===== src/rtl/revo_word_receiver_pkg.sv =====
// revo_word_receiver_pkg
//   Shared definitions for the revolution-marker receive path.
//   - state_t              : receiver state machine encoding
//   - DEFAULT_WIDTH        : bits per deserialized word (shared with the transmitter)
//   - DEFAULT_REVO_PERIOD  : words between revo edges (shared with the transmitter)
//   - win_bit()            : maps a time-ordered bit position in a three-word
//                            window to its vector index (MSB = earliest bit)
package revo_word_receiver_pkg;

  typedef enum logic [1:0] {
    SEARCH  = 2'd0,
    CONFIRM = 2'd1,
    LOCKED  = 2'd2
  } state_t;

  localparam int DEFAULT_WIDTH       = 8;
  localparam int DEFAULT_REVO_PERIOD = 1280;

  // The window is {d3, d2, d1} with d3 the oldest word. Within each word the
  // MSB arrived first, so time position t (0 = earliest bit of d3) sits at
  // vector index 3*width-1-t. No bit reversal is ever needed.
  function automatic int win_bit(input int width, input int t);
    return 3 * width - 1 - t;
  endfunction

endpackage


===== src/rtl/revo_word_receiver_edge_finder.sv =====
// revo_edge_finder
//   Three-word delay line behind the deserializer plus a priority encoder that
//   looks for a 0->1 revo edge inside the middle word (d2).
//   Ports:
//     clock     in   word clock
//     reset     in   synchronous, active-high; clears the delay line
//     word_in   in   deserialized word, MSB earliest in time
//     edge_hit  out  an edge qualifies somewhere in d2 (combinational)
//     edge_k    out  lowest qualifying offset from the d2 MSB (combinational)
module revo_edge_finder
  import revo_word_receiver_pkg::*;
#(
  parameter int WIDTH    = DEFAULT_WIDTH,
  parameter int MIN_ONES = 4,
  parameter int K_W      = 3
) (
  input  logic             clock,
  input  logic             reset,
  input  logic [WIDTH-1:0] word_in,
  output logic             edge_hit,
  output logic [K_W-1:0]   edge_k
);

  logic [WIDTH-1:0]   d1;
  logic [WIDTH-1:0]   d2;
  logic [WIDTH-1:0]   d3;
  logic [3*WIDTH-1:0] win;

  always_ff @(posedge clock) begin
    if (reset) begin
      d1 <= '0;
      d2 <= '0;
      d3 <= '0;
    end else begin
      d1 <= word_in;
      d2 <= d1;
      d3 <= d2;
    end
  end

  assign win = {d3, d2, d1};

  // Offset k in d2 is time position WIDTH+k. The preceding bit may live in d3
  // (k = 0) and the run of ones may spill into d1. Scanning from the highest
  // offset down lets the lowest qualifying offset overwrite the result last.
  always_comb begin
    logic qual;
    qual     = 1'b0;
    edge_hit = 1'b0;
    edge_k   = '0;
    for (int k = WIDTH - 1; k >= 0; k--) begin
      qual = ~win[win_bit(WIDTH, WIDTH + k - 1)];
      for (int j = 0; j < MIN_ONES; j++) begin
        qual = qual & win[win_bit(WIDTH, WIDTH + k + j)];
      end
      if (qual) begin
        edge_hit = 1'b1;
        edge_k   = K_W'(k);
      end
    end
  end

endmodule


===== src/rtl/revo_word_receiver.sv =====
// revo_word_receiver
//   Finds the revo marker edge in the deserialized revo-line stream, confirms
//   that it recurs every REVO_PERIOD words at a fixed bit phase, then flywheels
//   a one-cycle revo strobe aligned to the marker.
//   Ports:
//     clock        in   word clock; everything runs on its rising edge
//     reset        in   synchronous, active-high
//     word_in      in   deserialized revo-line word, MSB earliest
//     revo_strobe  out  one-cycle pulse per revo slot while locked
//     locked       out  high while in LOCKED
//     bit_phase    out  edge offset from the word MSB, frozen while locked
//     revo_count   out  strobes since reset, wraps
//     error_count  out  bad/missing/unexpected edges seen while locked, saturates
//   Every output is registered; an edge in word_in shows up on the outputs
//   three clocks later.
module revo_word_receiver
  import revo_word_receiver_pkg::*;
#(
  parameter int WIDTH         = DEFAULT_WIDTH,
  parameter int REVO_PERIOD   = DEFAULT_REVO_PERIOD,
  parameter int MIN_ONES      = 4,
  parameter int LOCK_COUNT    = 4,
  parameter int UNLOCK_MISSES = 3
) (
  input  logic                     clock,
  input  logic                     reset,
  input  logic [WIDTH-1:0]         word_in,
  output logic                     revo_strobe,
  output logic                     locked,
  output logic [$clog2(WIDTH)-1:0] bit_phase,
  output logic [15:0]              revo_count,
  output logic [15:0]              error_count
);

  localparam int K_W    = $clog2(WIDTH);
  localparam int CNT_W  = $clog2(REVO_PERIOD);
  localparam int CONF_W = $clog2(LOCK_COUNT + 1);
  localparam int MISS_W = $clog2(UNLOCK_MISSES + 1);

  localparam logic [CNT_W-1:0]  CNT_RELOAD = CNT_W'(REVO_PERIOD - 1);
  localparam logic [CONF_W-1:0] CONF_LOCK  = CONF_W'(LOCK_COUNT);
  localparam logic [MISS_W-1:0] MISS_LIMIT = MISS_W'(UNLOCK_MISSES);

  logic              edge_hit;
  logic [K_W-1:0]    edge_k;
  state_t            state;
  logic [CNT_W-1:0]  cnt;
  logic [CONF_W-1:0] conf;
  logic [MISS_W-1:0] miss_run;

  logic              slot;
  logic              phase_match;
  logic [CONF_W-1:0] conf_next;
  logic [MISS_W-1:0] miss_next;
  logic [15:0]       error_bumped;

  revo_edge_finder #(
    .WIDTH    (WIDTH),
    .MIN_ONES (MIN_ONES),
    .K_W      (K_W)
  ) u_edge_finder (
    .clock    (clock),
    .reset    (reset),
    .word_in  (word_in),
    .edge_hit (edge_hit),
    .edge_k   (edge_k)
  );

  // slot marks the word where the next revo edge is due.
  assign slot         = (cnt == '0);
  assign phase_match  = edge_hit && (edge_k == bit_phase);
  assign conf_next    = conf + CONF_W'(1);
  assign miss_next    = miss_run + MISS_W'(1);
  assign error_bumped = (error_count == 16'hFFFF) ? error_count : error_count + 16'd1;

  always_ff @(posedge clock) begin
    if (reset) begin
      state       <= SEARCH;
      cnt         <= '0;
      conf        <= '0;
      miss_run    <= '0;
      revo_strobe <= 1'b0;
      locked      <= 1'b0;
      bit_phase   <= '0;
      revo_count  <= '0;
      error_count <= '0;
    end else begin
      revo_strobe <= 1'b0;
      case (state)
        SEARCH: begin
          if (edge_hit) begin
            bit_phase <= edge_k;
            cnt       <= CNT_RELOAD;
            conf      <= CONF_W'(1);
            state     <= CONFIRM;
          end
        end

        CONFIRM: begin
          if (slot && phase_match) begin
            cnt  <= CNT_RELOAD;
            conf <= conf_next;
            if (conf_next == CONF_LOCK) begin
              state       <= LOCKED;
              locked      <= 1'b1;
              miss_run    <= '0;
              revo_strobe <= 1'b1;
              revo_count  <= revo_count + 16'd1;
            end
          end else if (edge_hit) begin
            // Early, late or wrong-phase edge: start confirming from it.
            bit_phase <= edge_k;
            cnt       <= CNT_RELOAD;
            conf      <= CONF_W'(1);
          end else if (slot) begin
            state <= SEARCH;
          end else begin
            cnt <= cnt - CNT_W'(1);
          end
        end

        LOCKED: begin
          if (slot) begin
            // Flywheel: the strobe fires whether or not the edge showed up.
            cnt         <= CNT_RELOAD;
            revo_strobe <= 1'b1;
            revo_count  <= revo_count + 16'd1;
            if (phase_match) begin
              miss_run <= '0;
            end else begin
              error_count <= error_bumped;
              if (miss_next == MISS_LIMIT) begin
                state    <= SEARCH;
                locked   <= 1'b0;
                miss_run <= '0;
              end else begin
                miss_run <= miss_next;
              end
            end
          end else begin
            cnt <= cnt - CNT_W'(1);
            // An edge between slots is only counted; timing is not disturbed.
            if (edge_hit) begin
              error_count <= error_bumped;
            end
          end
        end

        default: begin
          state <= SEARCH;
        end
      endcase
    end
  end

endmodule


===== config.mk =====
export PLATFORM = ihp-sg13g2
export DESIGN_NAME = revo_word_receiver
export DESIGN_NICKNAME = d
export VERILOG_FILES = /design/src/rtl/revo_word_receiver_pkg.sv /design/src/rtl/revo_word_receiver_edge_finder.sv /design/src/rtl/revo_word_receiver.sv
export SDC_FILE = /design/constraint.sdc
export NUM_CORES = 1
export LEC_CHECK = 0
export BUFFER_PORTS_ARGS = -buffer_cell sg13g2_buf_2
export CAP_MARGIN = 25
export CORE_AREA = 20 20 164 167
export CTS_CLUSTER_SIZE = 6
export DETAILED_ROUTE_END_ITERATION = 10
export DIE_AREA = 0 0 184 187
export GPL_TIMING_DRIVEN = 0
export PLACE_DENSITY = 0.63
export SYNTH_ARGS = -nofsm -noshare
export SYNTH_HDL_FRONTEND = slang
export SYNTH_HIERARCHICAL = 1
export SYNTH_SLANG_ARGS = --single-unit

===== constraint.sdc =====
create_clock -name clock -period 2.5 [get_ports clock]
set_input_delay 0.5 -clock clock [delete_from_list [all_inputs] [get_ports clock]]
set_output_delay 0.5 -clock clock [all_outputs]
set_load 0.005 [all_outputs]

Word-level counts from Yosys, hierarchy flattened
Index checks and enable logic that the tools add are counted.

cells by class
  add/subtract/negate cells = 5
  eq/ne operators = 18
  mux-type cells = 61
  bitwise operators = 40
  reduce and logical (&&, ||, !) cells = 14

operators by type and width
  cell                     count
  $mux W16                 7
  $mux W11                 5
  $mux W3                  12
  $pmux W11 S3             1
  $add A16 B1 Y16 const B  2
  $and A1 B1 Y1            32
  $pmux W16 S2             1
  $mux W2                  13
  $eq A16 B16 Y1 const B   1
  $mux W1                  16
  $ne A2 B2 Y1 const B     8
  $pmux W3 S2              2
  $logic_not A11 Y1        1
  $sub A11 B1 Y11 const B  1
  $ne A3 B3 Y1 const B     3
  $not A1 Y1               8
  $reduce_and A7 Y1        1
  $pmux W2 S3              1
  $reduce_and A3 Y1        2
  $reduce_and A6 Y1        1
  $reduce_bool A2 Y1       3
  $eq A2 B2 Y1 const B     2
  $ne A4 B4 Y1 const B     1
  $pmux W1 S2              2
  11 further kinds         12

word-level totals
  bits in registers = 72
  bits of input ports = 10
  word-level logic and storage cells = 150

Logic depth before layout (Yosys ltp)
Gate-level depths: netlist of run 1.

  depth in word-level cells = 18
  mapped depth = 10
  depth with buffers taken out = 8

Cells and area by module
Netlist of run 1, hierarchy kept.

modules (own cells, without submodules)
  module              instances  cells each  area each (sq um)
  revo_word_receiver  1          371         5807.7
  revo_edge_finder    1          67          1322.7

Least setup slack after synthesis of run 1
Ideal clock, no wire load.

  path type = register to register
  from = reg u_edge_finder.d2[0]
  to = reg revo_count[12]
  library setup time = 122 ps
  data arrival time = 1562 ps
  path slack = 816 ps
  cell stages (with the launch flop) = 10
  period minus slack after synthesis = 1684 ps
  path through = dfrbpq_1 > and3_1 > nand3_1 > a221oi_1 > xnor2_1 > and4_1 > a21oi_2 > buf_1 > nor3_1 > mux2_1

on the way
  cells in the longest elaborated chain, start to end = 17
  elaborated cells between the ends (all ways) = 31
  classes of those cells = eq/ne (2); mux (16); bitwise (10); reduce/logical (3)

RTL lines
  element                          RTL line                              RTL
  start, declared                  revo_word_receiver_edge_finder.sv:25  logic [WIDTH-1:0] d2;
  start signal, assigned           revo_word_receiver_edge_finder.sv:32  d2 <= '0;
  start signal, assigned           revo_word_receiver_edge_finder.sv:36  d2 <= d1;
  $and A1 B1 Y1 (4 in series)      revo_word_receiver_edge_finder.sv:54  qual = qual & win[win_bit(WIDTH, WIDTH + k + j)];
  $mux W3 (3 in series)            revo_word_receiver_edge_finder.sv:56  if (qual) begin
  $mux W3 (*) (5 in series)        revo_word_receiver_edge_finder.sv:56
  net edge_k[2]                    revo_word_receiver.sv:45              logic [K_W-1:0] edge_k;
  $eq A3 B3 Y1 (*)                 revo_word_receiver.sv:71              assign phase_match = edge_hit && (edge_k == bit_phase);
  $logic_and A1 B1 Y1 (*)          revo_word_receiver.sv:71
  $logic_and A1 B1 Y1 (*)          revo_word_receiver.sv:100             if (slot && phase_match) begin
  $ne A2 B2 Y1 (no line) (*)       -
  $reduce_and A4 Y1 (no line) (*)  -
  end signal, assigned             revo_word_receiver.sv:108             revo_count <= revo_count + 16'd1;
  end signal, assigned             revo_word_receiver.sv:127             revo_count <= revo_count + 16'd1;
  end, declared                    revo_word_receiver.sv:31              output logic [15:0] revo_count,

The timed path passes the listed nets; every way through them passes the cells marked *.
A chain may end at the register's enable or synchronous reset.

Worst setup path in the final report of run 1
  from = reg u_edge_finder.d2[5]
  to = reg revo_count[12]

on the way
  cells in the longest elaborated chain, start to end = 14
  elaborated cells between the ends (all ways) = 27
  classes of those cells = eq/ne (2); mux (8); bitwise (14); reduce/logical (3)

RTL lines
  element                          RTL line                              RTL
  $not A1 Y1                       revo_word_receiver_edge_finder.sv:52  qual = ~win[win_bit(WIDTH, WIDTH + k - 1)];
  $and A1 B1 Y1 (4 in series)      revo_word_receiver_edge_finder.sv:54
  $mux W3 (3 in series)            revo_word_receiver_edge_finder.sv:56
  $mux W3 (*)                      revo_word_receiver_edge_finder.sv:56
  net edge_k[0]                    revo_word_receiver.sv:45
  $eq A3 B3 Y1 (*)                 revo_word_receiver.sv:71
  $logic_and A1 B1 Y1 (*)          revo_word_receiver.sv:71
  $logic_and A1 B1 Y1 (*)          revo_word_receiver.sv:100
  $ne A2 B2 Y1 (no line) (*)       -
  $reduce_and A4 Y1 (no line) (*)  -

Marks and branches as above.

==> impl_metrics.py, run 1 <==
metrics = {
    "global_routing": {
        "grt_max_degree": 17,
        "grt_pass1_wl_um": 22100,
        "antenna_found_initial": 0,
        "grt_overflow": 0,
        "grt_util_all_layers": 0.0556,
        "first_global_vias": 3553,
    },
    "routing": {
        "ant_nets": 0,
        "drt-vias-per-instance": 5.83,
        "routed_wl_um": 14000,
        "routedWlPerCell_um": 23.3,
        "remaining_drc_errors": 0,
        "drtIter0Drc": 180,
        "firstDrtPassIters": 4,
        "via_count": 3493,
    },
    "cells_and_area": {
        "drive_above_1_share": 0.127,
        "final_net_count": 603,
        "antenna_cells": 0,
        "layout.cells.most_common_list": "dfrbpq_1, tiehi, buf_2",
        "syn2layout_area_growth_pct": 26.1,
        "post-route-util": 0.436,
    },
    "run_status": {
        "status": "complete, but fails checks",
        "violations": "fanout limit",
    },
    "floorplan": {
        "top_level_ports": 47,
        "die_w_um": 184,
        "die_h_um": 187,
        "die_area_um2": 34400,
        "core_area_um2": 20600,
        "initial_core_util": 0.346,
        "nWellTaps": 0,
        "fp-row-count": 38,
    },
    "critical_path": {
        "path_cells": "and4_1 -> a22oi_1 -> a221oi_1 -> xnor2_1 -> and4_1 -> a21oi_2 -> buf_1 -> buf_1 -> buf_1 -> nor3_1 -> mux2_1",
        "crit_required_ns": 2.67,
        "endpoint_kind": "flop",
        "critical_path.most_common_cell": "buf_1",
        "cp_max_fo": 8,
        "critical_path_buf_inv_count": 3,
        "worstPathArrival_ns": 2.34,
        "crit_type": "flop to flop",
        "max_stage_delay_ns": 0.24,
        "cp_top_family": "simple AND/OR/NAND/NOR gates",
        "critPathLaunchType": "flop",
        "cp_slowest_cell": "dfrbpq_1",
    },
    "flow_run": {
        "maxCapViolations": 0,
    },
    "power": {
        "irDropWorstVdd_mv": 9.57,
        "p_leak_nw": 773,
        "power_density_nw_per_um2": 343,
    },
    "sta": {
        "hold_viol_final": 0,
        "fmax_ghz": 0.461,
        "rsz0062_at_grt": "false",
        "slew_violations": 0,
        "hold-worst-slack_ns": 0.257,
        "setup_tns_ns": 0,
        "worst_pin_slew_ns": 0.418,
        "maxSlewHeadroom": 0.833,
        "drv_fanout": 1,
        "period_share": 0.867,
        "setup_viol": 0,
        "finalCriticalPeriod_ns": 2.17,
        "finalClockSkew_ns": 0.00387,
    },
    "cts": {
        "cts.sinks": 72,
        "cts_resized": 0,
        "cts_setup_buffers": 0,
        "clk_pin_slew_ns": 0.03,
        "cts_tree": "done",
        "h-tree-depth": 4,
        "clk_latency_ns": 0.29,
        "clk_path_buf_depth": 2,
        "root_buffer": "buf_8",
        "numCtsBuffers": 17,
        "postCtsHoldBufs": 0,
    },
    "synthesis": {
        "yosys.area_share.simple": 0.319,
        "synth_comb_area_leader": "simple AND/OR/NAND/NOR gates",
        "ys_ff_latch": 72,
        "muxShareOfSynthArea": 0.0331,
        "yosysUniqueCellTypes": 30,
        "synth_compound_area_frac": 0.106,
        "ys_warn_count": 4,
        "synthXorXnorAreaFrac": 0.00611,
        "yosysSeqAreaShare": 0.495,
        "synthCells": 438,
        "avgSynthCellArea_um2": 16.3,
        "syn_area_um2": 7130,
    },
    "min_path": {
        "hold_path_class": "flop to flop",
    },
    "place": {
        "dp_hpwl_um": 10400,
        "gp_congestion": 0.500,
        "port_buffers": 45,
    },
}
-- metal layers --
metal,part of all wire,vias up,track usage,wire [µm]
Metal1,-,1857,-,-
Metal2,0.55,1549,0.144,7670
Metal4,0.026,0,0.00229,364
Metal3,0.43,87,0.0838,5950
Metal5,0,-,0,0
-- cell type report --
class,instances,area (µm²)
fill,1250,11600
clock buffer,17,749
clock inverter,8,43.5
sequential,72,3530
inverter,15,81.6
buffer,23,196
multi-input combinational,326,3310
timing repair buffer,66,561
tie,72,523
-- power by group --
group          switching [mW]  total [mW]  internal (mW)
combinational          0.0578      0.0975         0.0396
clock                   0.408        1.37          0.965
sequential             0.0190        1.61           1.60
-- metrics by stage --
step                      worst slack, ns  cell area (µm²)  total power [mW]  cells
final                               0.332             8990              3.09    599
after global routing                0.169             8990              3.17    599
after CTS                           0.362             8990              3.11    599
after detailed placement            0.368             8200              1.72    574
after global placement              0.545             8050              1.72    553
after floorplan                     0.816             7640              1.68    508
-- synth_stat cells --
cell type | instances | area (µm²)
a22oi_1 | 5 | 54.2
or3_1 | 16 | 203
and3_1 | 9 | 114
nand4_1 | 8 | 87.1
nand2b_1 | 12 | 109
xnor2_1 | 3 | 43.5
or2_1 | 7 | 63.5
nor4_2 | 6 | 131
and2_1 | 5 | 45.4
a221oi_1 | 5 | 72.6
a21oi_1 | 32 | 290
o21ai_1 | 33 | 299
nor4_1 | 9 | 98.0
inv_1 | 15 | 81.6
nand3b_1 | 5 | 63.5
nor3_1 | 22 | 200
nor2_1 | 31 | 225
buf_2 | 4 | 36.3
buf_4 | 3 | 43.5
buf_1 | 16 | 116
mux2_1 | 13 | 236
tiehi | 2 | 14.5
and4_1 | 8 | 116
or4_1 | 5 | 72.6
dfrbpq_1 | 72 | 3530
nor2b_1 | 38 | 345
a21oi_2 | 1 | 14.5
nand2_1 | 33 | 240
nand3_1 | 18 | 163
a21o_1 | 2 | 25.4
-- cells by family after synthesis --
| kind of cell | count (synthesis) |
|---|---|
| and+or+nand+nor | 232 |
| AOI/OAI and AO/OA | 78 |
| DFF | 72 |
| buffers and inverters | 38 |
| muxes | 13 |
| xor gates and xnor gates | 3 |
| other | 2 |
-- path summary, 6_finish.rpt --
kind / startpoint / to / slack (ns) / depth (start not counted)
setup / recovery: u_edge_finder/d2[5]$_SDFF_PP0_ / revo_count[12]$_SDFFE_PP0P_ / 0.33 / 11
hold / removal: u_edge_finder/d1[1]$_SDFF_PP0_ / u_edge_finder/d2[1]$_SDFF_PP0_ / 0.26 / 1
setup reg to reg: u_edge_finder/d2[5]$_SDFF_PP0_ / revo_count[12]$_SDFFE_PP0P_ / 0.33 / 11
hold reg to reg: u_edge_finder/d1[1]$_SDFF_PP0_ / u_edge_finder/d2[1]$_SDFF_PP0_ / 0.26 / 1
-- registers in the layout, summed over array words and instances (netlist names) --
register,cells
conf,3
error_count,16
revo_count,16
miss_run,2
u_edge_finder/d1,8
u_edge_finder/d2,8
u_edge_finder/d3,1
state,2
revo_strobe,1
cnt,11
bit_phase,3
locked,1
-- worst register-to-register path: stages, from the launching register on --
cell and delay (ns):
dfrbpq_1 0.24, and4_1 0.18, a22oi_1 0.07, a221oi_1 0.24, xnor2_1 0.15, and4_1 0.24, a21oi_2 0.12, buf_1 0.19
buf_1 0.13, buf_1 0.15, nor3_1 0.15, mux2_1 0.18
Power figures use the tool's default switching activity.
==> run 2, diff against run 1 <==
- BUFFER_PORTS_ARGS: -buffer_cell sg13g2_buf_2 -> -buffer_cell sg13g2_buf_4
==> impl_metrics.py, run 2 (synthesis results as in run 1) <==
metrics = {
    "cts": {
        "cts_setup_buffers": 0,
        "clk_path_buf_depth": 2,
        "cts_tree": "done",
        "root_buffer": "buf_8",
        "cts.sinks": 72,
        "h-tree-depth": 4,
        "clk_latency_ns": 0.29,
        "clk_pin_slew_ns": 0.03,
        "cts_resized": 0,
        "numCtsBuffers": 17,
        "postCtsHoldBufs": 0,
    },
    "sta": {
        "period_share": 0.867,
        "finalClockSkew_ns": 0.00456,
        "fmax_ghz": 0.461,
        "setup_viol": 0,
        "drv_fanout": 1,
        "rsz0062_at_grt": "false",
        "slew_violations": 0,
        "worst_pin_slew_ns": 0.416,
        "hold_viol_final": 0,
        "maxSlewHeadroom": 0.834,
        "setup_tns_ns": 0,
        "finalCriticalPeriod_ns": 2.17,
        "hold-worst-slack_ns": 0.255,
    },
    "flow_run": {
        "maxCapViolations": 0,
    },
    "routing": {
        "remaining_drc_errors": 0,
        "drt-vias-per-instance": 5.67,
        "drtIter0Drc": 167,
        "via_count": 3396,
        "firstDrtPassIters": 4,
        "routed_wl_um": 13500,
        "wl_metal4_um": 348,
        "metal3WireLength_um": 5800,
        "wl_metal2_um": 7400,
        "ant_nets": 0,
        "routedWlPerCell_um": 22.6,
    },
    "global_routing": {
        "grt_pass1_wl_um": 21100,
        "grt_overflow": 0,
        "first_global_vias": 3396,
        "grt_util_all_layers": 0.0538,
        "grt_max_degree": 17,
        "antenna_found_initial": 0,
    },
    "critical_path": {
        "cp_slowest_cell": "a221oi_1",
        "critPathLaunchType": "flop",
        "max_stage_delay_ns": 0.24,
        "crit_required_ns": 2.68,
        "critical_path.most_common_cell": "buf_1",
        "path_cells": "and3_1 -> nand3_1 -> a221oi_1 -> xnor2_1 -> and4_1 -> a21oi_2 -> buf_1 -> buf_1 -> buf_1 -> nor3_1 -> mux2_1",
        "cp_max_fo": 8,
        "critical_path_buf_inv_count": 3,
        "rrSetupSlack_ns": 0.33,
        "cp_top_family": "simple AND/OR/NAND/NOR gates",
        "crit_type": "flop to flop",
        "endpoint_kind": "flop",
        "worstPathArrival_ns": 2.35,
    },
    "cells_and_area": {
        "stdcell_area_um2": 9240,
        "layout.cells.most_common_list": "dfrbpq_1, tiehi, buf_4",
        "drive_above_1_share": 0.127,
        "final_net_count": 603,
        "largestRegisters": "error_count: 16 flops, revo_count: 16 flops, cnt: 11 flops",
        "antenna_cells": 0,
        "syn2layout_area_growth_pct": 29.5,
    },
    "power": {
        "power_density_nw_per_um2": 334,
        "irDropWorstVdd_mv": 8.38,
        "p_leak_nw": 760,
    },
    "place": {
        "port_buffers": 45,
        "placed_cell_area_um2": 8440,
        "gp_congestion": 0.498,
        "dp_hpwl_um": 10300,
    },
    "floorplan": {
        "top_level_ports": 47,
        "die_area_um2": 34400,
        "die_w_um": 184,
        "core_area_um2": 20600,
        "die_h_um": 187,
        "fp-row-count": 38,
        "initial_core_util": 0.346,
        "nWellTaps": 0,
    },
    "run_status": {
        "status": "complete, but fails checks",
        "violations": "fanout limit",
    },
    "min_path": {
        "hold_path_class": "flop to flop",
    },
}
run 2: changes by cell type in the layout (fill, tap and decap cells not counted):
cell / previous run / this run
buf_2: 49 / 4
buf_4: 3 / 48
run 2: worst paths after layout:
kind	start	end	depth (start not counted)
max	u_edge_finder/d1[7]$_SDFF_PP0_	revo_count[12]$_SDFFE_PP0P_	11
min	u_edge_finder/d1[1]$_SDFF_PP0_	u_edge_finder/d2[1]$_SDFF_PP0_	1
max reg2reg	u_edge_finder/d1[7]$_SDFF_PP0_	revo_count[12]$_SDFFE_PP0P_	11
min reg2reg	u_edge_finder/d1[1]$_SDFF_PP0_	u_edge_finder/d2[1]$_SDFF_PP0_	1
run 2: final cells by class:
cell class                      count  area (µm²)
Timing Repair Buffer               66         806
Inverter                           15        81.6
Sequential cell                    72        3530
Clock buffer                       17         749
Tie cell                           72         523
Clock inverter                      8        43.5
Fill cell                        1252       11400
Multi-Input combinational cell    326        3310
Buffer                             23         196
run 2: worst reg2reg max path, delay by kind of cell, from the launching register on:
kind / cells / stage delay, ns
buffers and inverters: 3 / 0.47
AO/OA/AOI/OAI: 2 / 0.36
multiplexers: 1 / 0.19
AND/OR/NAND/NOR: 4 / 0.67
XOR/XNOR: 1 / 0.16
flip-flops: 1 / 0.20
run 2: metrics by stage:
stage	utilization	power [mW]	instances	worst slack [ns]
after CTS	0.448	3.12	599	0.341
after global placement	0.402	1.73	553	0.551
after detailed placement	0.410	1.73	574	0.343
final	0.448	3.09	599	0.331
after floorplan	-	1.68	508	0.816
after global routing	0.448	3.17	599	0.119
run 2: where the power goes:
part           internal [mW]  total [mW]  switching [mW]
Combinational         0.0492       0.106          0.0569
Sequential              1.60        1.61          0.0188
Clock                  0.966        1.37           0.403
run 2: per-layer routing:
layer | vias up | global-route usage | part of all wire
Metal5 | - | 0 | 0
Metal4 | 0 | 0.000403 | 0.026
Metal3 | 60 | 0.0840 | 0.43
Metal2 | 1486 | 0.138 | 0.55
Metal1 | 1850 | - | -
==> run 3, diff against run 2 <==
- clock period: 2.5 -> 2.2 ns (I/O delays scaled with it)
==> impl_metrics.py, run 3 (synthesis results as in run 1) <==
metrics = {
    "sta": {
        "maxSlewHeadroom": 0.843,
        "drv_fanout": 1,
        "hold-worst-slack_ns": 0.255,
        "period_share": 0.939,
        "setup_viol": 0,
        "hold_viol_final": 0,
        "setup_tns_ns": 0,
        "worst_pin_slew_ns": 0.392,
        "finalCriticalPeriod_ns": 2.07,
        "fmax_ghz": 0.484,
        "rsz0062_at_grt": "true",
        "slew_violations": 0,
        "setup_ws_ns": 0.134,
        "finalClockSkew_ns": 0.00454,
    },
    "cells_and_area": {
        "largestRegisters": "error_count: 16 flops, revo_count: 16 flops, cnt: 11 flops",
        "drive_above_1_share": 0.130,
        "antenna_cells": 0,
        "final_net_count": 605,
        "syn2layout_area_growth_pct": 29.8,
        "layout.cells.most_common_list": "dfrbpq_1, tiehi, buf_4",
        "nFillCells": 1249,
        "stdcell_area_um2": 9260,
    },
    "routing": {
        "ant_nets": 0,
        "drtIter0Drc": 168,
        "routed_wl_um": 13600,
        "remaining_drc_errors": 0,
        "via_count": 3419,
        "drt-vias-per-instance": 5.69,
        "routedWlPerCell_um": 22.6,
        "firstDrtPassIters": 4,
    },
    "global_routing": {
        "antenna_found_initial": 0,
        "first_global_vias": 3396,
        "grt_pass1_wl_um": 21100,
        "grt_overflow": 0,
        "grt_max_degree": 17,
        "grt_util_all_layers": 0.0538,
    },
    "floorplan": {
        "die_h_um": 187,
        "die_area_um2": 34400,
        "top_level_ports": 47,
        "die_w_um": 184,
        "initial_core_util": 0.346,
        "fp-row-count": 38,
        "nWellTaps": 0,
        "core_area_um2": 20600,
    },
    "cts": {
        "clk_pin_slew_ns": 0.03,
        "h-tree-depth": 4,
        "numCtsBuffers": 17,
        "cts.sinks": 72,
        "clk_path_buf_depth": 2,
        "root_buffer": "buf_8",
        "cts_tree": "done",
        "clk_latency_ns": 0.29,
    },
    "run_status": {
        "status": "complete, but fails checks",
        "violations": "fanout limit",
    },
    "critical_path": {
        "endpoint_kind": "flop",
        "worstPathArrival_ns": 2.24,
        "cp_max_fo": 8,
        "crit_required_ns": 2.38,
        "critPathLaunchType": "flop",
        "crit_type": "flop to flop",
        "rrSetupSlack_ns": 0.13,
    },
    "place": {
        "dp_slack_ns": 0.0429,
        "placed_cell_area_um2": 8440,
        "dp_hpwl_um": 10300,
        "port_buffers": 45,
        "gp_congestion": 0.498,
    },
    "flow_run": {
        "maxCapViolations": 0,
    },
    "power": {
        "finalPower_mw": 3.51,
        "irDropWorstVdd_mv": 10.1,
        "p_switching_mw": 0.544,
        "power_density_nw_per_um2": 379,
        "power_frac_comb": 0.034,
        "internal-power_mw": 2.97,
        "swShare": 0.155,
        "p_leak_nw": 759,
        "pwr-share-seq": 0.523,
        "power_frac_clock": 0.443,
    },
    "min_path": {
        "hold_path_class": "flop to flop",
    },
}
[run 3: cell count changes in the layout (fill, tap and decap cells not counted), sizes merged]
cell,change
buf,+2
[run 3: power groups by stage]
stage	Clock, mW	Sequential (mW)	Combinational [mW]
4_1_cts	1.59	1.83	0.120
5_1_grt	1.64	1.84	0.135
2_1_floorplan	0	1.84	0.0678
3_3_place_gp	0	1.85	0.112
3_5_place_dp	0	1.85	0.120
6_report	1.56	1.83	0.121
[run 3: critical path, cell delays in order (launching register included)]
cell      delay, ns
dfrbpq_1       0.24
and4_1         0.16
a22oi_1        0.09
a221oi_1       0.21
xnor2_1        0.15
and4_1         0.24
a21oi_2        0.12
buf_2          0.16
buf_1          0.12
buf_2          0.13
nor3_1         0.13
mux2_1         0.18
[run 3: path summary, 6_finish.rpt]
check	from	end	cells past startpoint
worst min-delay path	u_edge_finder/d1[1]$_SDFF_PP0_	u_edge_finder/d2[1]$_SDFF_PP0_	1
worst max register to register	u_edge_finder/d2[3]$_SDFF_PP0_	revo_count[12]$_SDFFE_PP0P_	11
worst min register to register	u_edge_finder/d1[1]$_SDFF_PP0_	u_edge_finder/d2[1]$_SDFF_PP0_	1
worst max-delay path	u_edge_finder/d2[3]$_SDFF_PP0_	revo_count[12]$_SDFFE_PP0P_	11
[run 3: per-layer routing]
layer   track usage  vias up  wire, µm
Metal1            -     1853         -
Metal2        0.138     1502      7410
Metal3       0.0840       64      5830
Metal4     0.000403        0       323
Metal5            0        -         0
[run 3: timing repair]
action,in CTS,in global routing
resized for setup,0,2
hold buffers,0,0
endpoints found under the setup margin,0,15
setup buffers,0,2
[run 3: final cells by class]
class | count | area, µm² | share of cell area
buffer | 23 | 196 | 0.0212
clock buffer | 17 | 749 | 0.0810
clock inverter | 8 | 43.5 | 0.00470
inverter | 15 | 81.6 | 0.00882
multi-input combinational | 326 | 3310 | 0.358
sequential | 72 | 3530 | 0.381
tie | 72 | 523 | 0.0565
timing repair buffer | 68 | 824 | 0.0890
[run 3: through the flow]
stage | std cells | utilization
2_1_floorplan | 508 | -
3_3_place_gp | 553 | 0.402
3_5_place_dp | 574 | 0.410
4_1_cts | 599 | 0.448
5_1_grt | 601 | 0.449
6_report | 601 | 0.449
